==> config.mk <==
export PLATFORM = ihp-sg13g2
export DESIGN_NAME = alu_arbiter
export DESIGN_NICKNAME = d
export VERILOG_FILES = /design/src/rtl/alu_pkg.sv /design/src/rtl/alu.sv /design/src/rtl/alu_rr_pick.sv /design/src/rtl/alu_arbiter.sv
export SDC_FILE = /design/constraint.sdc
export NUM_CORES = 1
export LEC_CHECK = 0
export ABC_CLOCK_PERIOD_IN_PS = 1600
export BUFFER_PORTS_ARGS = -buffer_cell sg13g2_buf_2
export CORE_UTILIZATION = 53
export DETAILED_ROUTE_END_ITERATION = 8
export PLACE_DENSITY = 0.82
export SYNTH_ARGS = -nofsm -noshare
export SYNTH_HDL_FRONTEND = slang
export SYNTH_SLANG_ARGS = --single-unit
==> constraint.sdc <==
create_clock -name clk -period 1.6 [get_ports clk]
set_clock_uncertainty 0.2 [all_clocks]
set_input_delay 0.16 -clock clk [delete_from_list [all_inputs] [get_ports clk]]
set_output_delay 0.16 -clock clk [all_outputs]
set_load 0.005 [all_outputs]
==> src/rtl/alu_pkg.sv <==
// Shared definitions for the 4-bit ALU and its request arbiter.
// Holds operand width, ALU select codes and the arbiter FSM encoding.
package alu_pkg;

  localparam int ALU_W = 4;

  localparam logic [1:0] SEL_ADD = 2'b00;
  localparam logic [1:0] SEL_SUB = 2'b01;
  localparam logic [1:0] SEL_AND = 2'b10;
  localparam logic [1:0] SEL_OR  = 2'b11;

  typedef enum logic [1:0] {
    IDLE = 2'd0,
    EXEC = 2'd1,
    RESP = 2'd2
  } state_t;

endpackage

==> src/rtl/alu.sv <==
// Combinational 4-bit ALU: ADD/SUB/AND/OR, zero latency, no flow control.
// Carry is the adder carry-out for ADD and the borrow for SUB.
module alu
  import alu_pkg::*;
(
  input  logic [ALU_W-1:0] A,
  input  logic [ALU_W-1:0] B,
  input  logic [1:0]       Sel,
  output logic [ALU_W-1:0] Result,
  output logic             Carry
);

  always_comb begin
    Result = '0;
    Carry  = 1'b0;
    case (Sel)
      SEL_ADD: {Carry, Result} = {1'b0, A} + {1'b0, B};
      // Bit 4 of the 5-bit difference is set exactly when A < B.
      SEL_SUB: {Carry, Result} = {1'b0, A} - {1'b0, B};
      SEL_AND: Result = A & B;
      SEL_OR:  Result = A | B;
      default: Result = '0;
    endcase
  end

endmodule

==> src/rtl/alu_rr_pick.sv <==
// Combinational round-robin picker: first valid index at or above rr_ptr, wrapping.
// Zero latency; grant_vld is low when no request is valid.
module alu_rr_pick #(
  parameter int NREQ = 4,
  parameter int IDW  = 2
) (
  input  logic [NREQ-1:0] req_valid,
  input  logic [IDW-1:0]  rr_ptr,
  output logic            grant_vld,
  output logic [IDW-1:0]  grant_idx
);

  int             off;
  logic [IDW-1:0] idx;

  always_comb begin
    grant_vld = 1'b0;
    grant_idx = '0;
    off       = 0;
    idx       = '0;
    for (int i = 0; i < NREQ; i++) begin
      off = int'(rr_ptr) + i;
      if (off >= NREQ) off = off - NREQ;
      idx = IDW'(off);
      if (!grant_vld && req_valid[idx]) begin
        grant_vld = 1'b1;
        grant_idx = idx;
      end
    end
  end

endmodule

==> src/rtl/alu_arbiter.sv <==
// Round-robin sharing of one ALU among NREQ requesters; response 2 cycles after accept.
// One op in flight; no request accepted in EXEC/RESP; RESP holds while rsp_ready is low.
module alu_arbiter
  import alu_pkg::*;
#(
  parameter int NREQ = 4,
  parameter int IDW  = 2
) (
  input  logic                  clk,
  input  logic                  rst,
  input  logic [NREQ-1:0]       req_valid,
  output logic [NREQ-1:0]       req_ready,
  input  logic [ALU_W*NREQ-1:0] req_a,
  input  logic [ALU_W*NREQ-1:0] req_b,
  input  logic [2*NREQ-1:0]     req_sel,
  output logic                  rsp_valid,
  input  logic                  rsp_ready,
  output logic [IDW-1:0]        rsp_id,
  output logic [ALU_W-1:0]      rsp_result,
  output logic                  rsp_carry,
  output logic                  busy
);

  state_t           state_q, state_d;
  logic [IDW-1:0]   rr_ptr_q, rr_ptr_d;
  logic [ALU_W-1:0] op_a_q, op_a_d, op_b_q, op_b_d;
  logic [1:0]       op_sel_q, op_sel_d;
  logic [IDW-1:0]   op_id_q, op_id_d;
  logic [IDW-1:0]   rsp_id_q, rsp_id_d;
  logic [ALU_W-1:0] rsp_result_q, rsp_result_d;
  logic             rsp_carry_q, rsp_carry_d;

  logic             grant_vld;
  logic [IDW-1:0]   grant_idx;
  logic [ALU_W-1:0] alu_result;
  logic             alu_carry;

  logic [ALU_W-1:0] a_arr   [NREQ];
  logic [ALU_W-1:0] b_arr   [NREQ];
  logic [1:0]       sel_arr [NREQ];

  for (genvar i = 0; i < NREQ; i++) begin : g_slice
    assign a_arr[i]   = req_a[ALU_W*i +: ALU_W];
    assign b_arr[i]   = req_b[ALU_W*i +: ALU_W];
    assign sel_arr[i] = req_sel[2*i +: 2];
  end

  alu_rr_pick #(.NREQ(NREQ), .IDW(IDW)) u_pick (
    .req_valid (req_valid),
    .rr_ptr    (rr_ptr_q),
    .grant_vld (grant_vld),
    .grant_idx (grant_idx)
  );

  alu u_alu (
    .A      (op_a_q),
    .B      (op_b_q),
    .Sel    (op_sel_q),
    .Result (alu_result),
    .Carry  (alu_carry)
  );

  always_comb begin
    req_ready = '0;
    if (state_q == IDLE && grant_vld) req_ready[grant_idx] = 1'b1;
  end

  always_comb begin
    state_d      = state_q;
    rr_ptr_d     = rr_ptr_q;
    op_a_d       = op_a_q;
    op_b_d       = op_b_q;
    op_sel_d     = op_sel_q;
    op_id_d      = op_id_q;
    rsp_id_d     = rsp_id_q;
    rsp_result_d = rsp_result_q;
    rsp_carry_d  = rsp_carry_q;
    case (state_q)
      IDLE: begin
        if (grant_vld) begin
          op_a_d   = a_arr[grant_idx];
          op_b_d   = b_arr[grant_idx];
          op_sel_d = sel_arr[grant_idx];
          op_id_d  = grant_idx;
          rr_ptr_d = (int'(grant_idx) == NREQ - 1) ? '0 : grant_idx + IDW'(1);
          state_d  = EXEC;
        end
      end
      EXEC: begin
        rsp_id_d     = op_id_q;
        rsp_result_d = alu_result;
        rsp_carry_d  = alu_carry;
        state_d      = RESP;
      end
      RESP: begin
        if (rsp_ready) state_d = IDLE;
      end
      default: state_d = IDLE;
    endcase
  end

  always_ff @(posedge clk or posedge rst) begin
    if (rst) begin
      state_q      <= IDLE;
      rr_ptr_q     <= '0;
      op_a_q       <= '0;
      op_b_q       <= '0;
      op_sel_q     <= '0;
      op_id_q      <= '0;
      rsp_id_q     <= '0;
      rsp_result_q <= '0;
      rsp_carry_q  <= 1'b0;
    end else begin
      state_q      <= state_d;
      rr_ptr_q     <= rr_ptr_d;
      op_a_q       <= op_a_d;
      op_b_q       <= op_b_d;
      op_sel_q     <= op_sel_d;
      op_id_q      <= op_id_d;
      rsp_id_q     <= rsp_id_d;
      rsp_result_q <= rsp_result_d;
      rsp_carry_q  <= rsp_carry_d;
    end
  end

  assign rsp_valid  = (state_q == RESP);
  assign rsp_id     = rsp_id_q;
  assign rsp_result = rsp_result_q;
  assign rsp_carry  = rsp_carry_q;
  assign busy       = (state_q != IDLE);

endmodule

==> impl_metrics.csv <==
group,metric,value,unit
finish,synthToLayoutAreaGrowth,21.8,%
finish,drive_gt1_frac,0.286,
setup_path,cpMostUsedCell,"buf_2",
timing,timing.hold.ws,0.0841,ns
setup_path,criticalPathCategory,"flip-flop to primary output",
timing,setup_violations,0,
synth,synth.area.top_cells,"dfrbpq_1, mux4_1, mux2_1, o21ai_1, a21oi_1",
clock_network,insertion_delay,0.19,ns
setup_path,arrival,1.21,ns
setup_path,crit_path_max_fanout,5,
synth,syn_area,3020,sq um
route,drt_iter0_markers,86,
setup_path,worst_path_max_delay_cell,"dfrbpq_2",
finish,fillCellCount,258,
floorplanning,nWellTaps,0,
timing,drv_fanout,0,
setup_path,crit_family,"simple AND/OR/NAND/NOR gates",
power_and_ir_drop,power_density,867,nW/um^2
route,vias,1511,
synth,syn_nets,226,
synth,ys_warn_count,1,
clock_network,numCtsBuffers,5,
route,ant_nets,0,
power_and_ir_drop,total_leakage_power,132,nW
timing,period_needed,1.57,ns
route,wl_per_cell,24.4,um
setup_path,cp-start-kind,"flip-flop",
setup_path,rrSetupSlack,0.06,ns
timing,post-route-period-util,0.984,
route,wirelength,6.21,mm
grt,first_global_vias,1529,
synth,synth_top_cell_by_area,"dfrbpq_1",
synth,yosys.area.top_type_share,0.373,
grt,grt_max_degree,9,
grt,grt_use_total,0.0694,
route,via_per_inst,5.93,
worst_hold_path,hold_class,"flip-flop to flip-flop",
clock_network,cts.sinks,23,
setup_path,crit_path_end_kind,"primary output",
synth,synth.most_common_cell,"dfrbpq_1",
floorplanning,coreArea,5380,sq um
floorplanning,dieArea,12200,sq um
timing,hold_viol,0,
run_status,status,"complete, no violations",
finish,finalNetCount,303,
finish,diodes,0,
setup_path,cp.depth,6,
timing,max_freq,0.635,GHz
clock_network,clock_path_buffers,2,
setup_path,r2r-start,"rr_ptr_q[1]",
floorplanning,die_w,111,um
grt,grt_overflow,0,
setup_path,max_stage_delay,0.21,ns
clock_network,root_buffer,"buf_4",
finish,design_area,3690,sq um
flow_run,maxCapViolations,0,
placed_design,hpwl,5.16,mm
placed_design,place_congestion,0.587,
power_and_ir_drop,peakVddDrop,0.00809,V
setup_path,cp.required,1.24,ns
route,drtPass1Iterations,4,
synth,syn_avg_cell_area,16.9,sq um
synth,ys_seq_area_frac,0.373,
worst_hold_path,min_from,"rsp_result[0]",
setup_path,cp_cell_sequence,"mux2_1 -> a221oi_1 -> buf_2 -> and2_1 -> nor2b_2 -> buf_2",
finish,fin_cells,255,
timing,tns,0,ns
synth,synth-seq-cells,23,
synth,synth.distinct_cells,29,
synth,synth_top_flop_cell,"dfrbpq_1",
setup_path,reg2reg_depth,6,
timing,rsz0062_at_grt,"true",
floorplanning,initial_utilization,0.562,
timing,relSlewSlack,0.898,
route,drc,0,
setup_path,startpoint,"rr_ptr_q[1]",
placed_design,dp.cells,244,
floorplanning,die_h,111,um
finish,post-route-util,0.685,
placed_design,port-buffer-count,59,
floorplanning,pin_count,60,
timing,finalMaxSlewViolations,0,
grt,antenna_found_initial,0,
timing,worstMarginPinSlew,0.255,ns
clock_network,htreeDepth,2,
clock_network,clkTransAtPathRegs,0.04,ns
grt,grt_pass1_wl,9.49,mm
placed_design,placed_cell_area,3550,sq um
synth,syn_inst,179,
setup_path,r2r_end,"op_b_q[1]",
floorplanning,fp-row-count,19,
clock_network,cts_tree,"built",
setup_path,cp_num_buf_inv,2,
synth,synth_common_cells,"dfrbpq_1, o21ai_1, mux2_1, nor2_1",
setup_path,crit_path_end,"req_ready[1]",
cell type report:
cell class                      instances  area (sq um)  area share
Timing Repair Buffer                   83           744       0.202
Clock inverter                          1          5.44     0.00148
Inverter                               13          70.8      0.0192
Clock buffer                            5          72.6      0.0197
Sequential cell                        23          1130       0.306
Multi-Input combinational cell        130          1660       0.451
cell families after synthesis:
family	Yosys count	share of synthesized area
buffers and inverters	26	0.0786
flip-flops	23	0.373
XOR/XNOR	3	0.0144
AND/OR/NAND/NOR	59	0.167
AO/OA/AOI/OAI	41	0.139
multiplexers	27	0.229
registers in the layout, summed over array words and instances, names as in the netlist, 2 cells and up:
name and cells:
op_id_q 2, rsp_id 2, rsp_result 4, state_q 2
op_b_q 4, op_a_q 4, op_sel_q 2, rr_ptr_q 2
worst min path at each step:
stage,end,depth (start not counted)
floorplan,rsp_result[0],2
global placement,rsp_result[0],2
detailed placement,rsp_result[0],2
CTS,rsp_result[0],2
global route,rsp_result[0],2
finish,rsp_result[0],2
layer usage:
metal   vias up  track usage  routed length [um]
Metal1      821            -                   -
Metal2      658        0.175                3250
Metal3       32        0.110                2840
Metal4        0            0                 121
Metal5        -            0                   0
layout by cell type (no fill, tap or decap), drive strengths merged, types with 3 or more instances in the layout:
cell / n
buf: 87
or2: 3
a21oi: 13
nor2: 16
nand2b: 3
nand4: 3
dfrbpq: 23
nand2: 12
mux4: 10
nand3: 3
inv: 14
a21o: 3
o21ai: 17
mux2: 17
a221oi: 6
nor2b: 8
and2: 4
timing repair:
| item | CTS | global route |
|---|---|---|
| hold endpoints to repair | 1 | 0 |
| hold buffers | 1 | 0 |
| pin swaps | 0 | 1 |
| setup endpoints to repair | 2 | 8 |
| setup buffers | 2 | 2 |
| resized for setup | 1 | 2 |
power by group:
part	internal, W	switching [W]
Clock	0.000117	0.000113
Combinational	0.000881	0.000719
Sequential	0.00119	0.000176
per-stage QoR:
step	power, W	setup slack, ns
floorplan	0.00259	0.187
global placement	0.00289	0.116
detailed placement	0.00294	0.0472
CTS	0.00318	0.0265
global route	0.00342	-0.0468
finish	0.00320	0.0257
worst register-to-register path: stages (launching register included):
cell and delay, ns:
dfrbpq_2 0.21, mux2_1 0.16, a221oi_1 0.19, buf_2 0.21, buf_1 0.18, mux4_1 0.17, mux2_1 0.11
(Power assumes the default switching activity.)
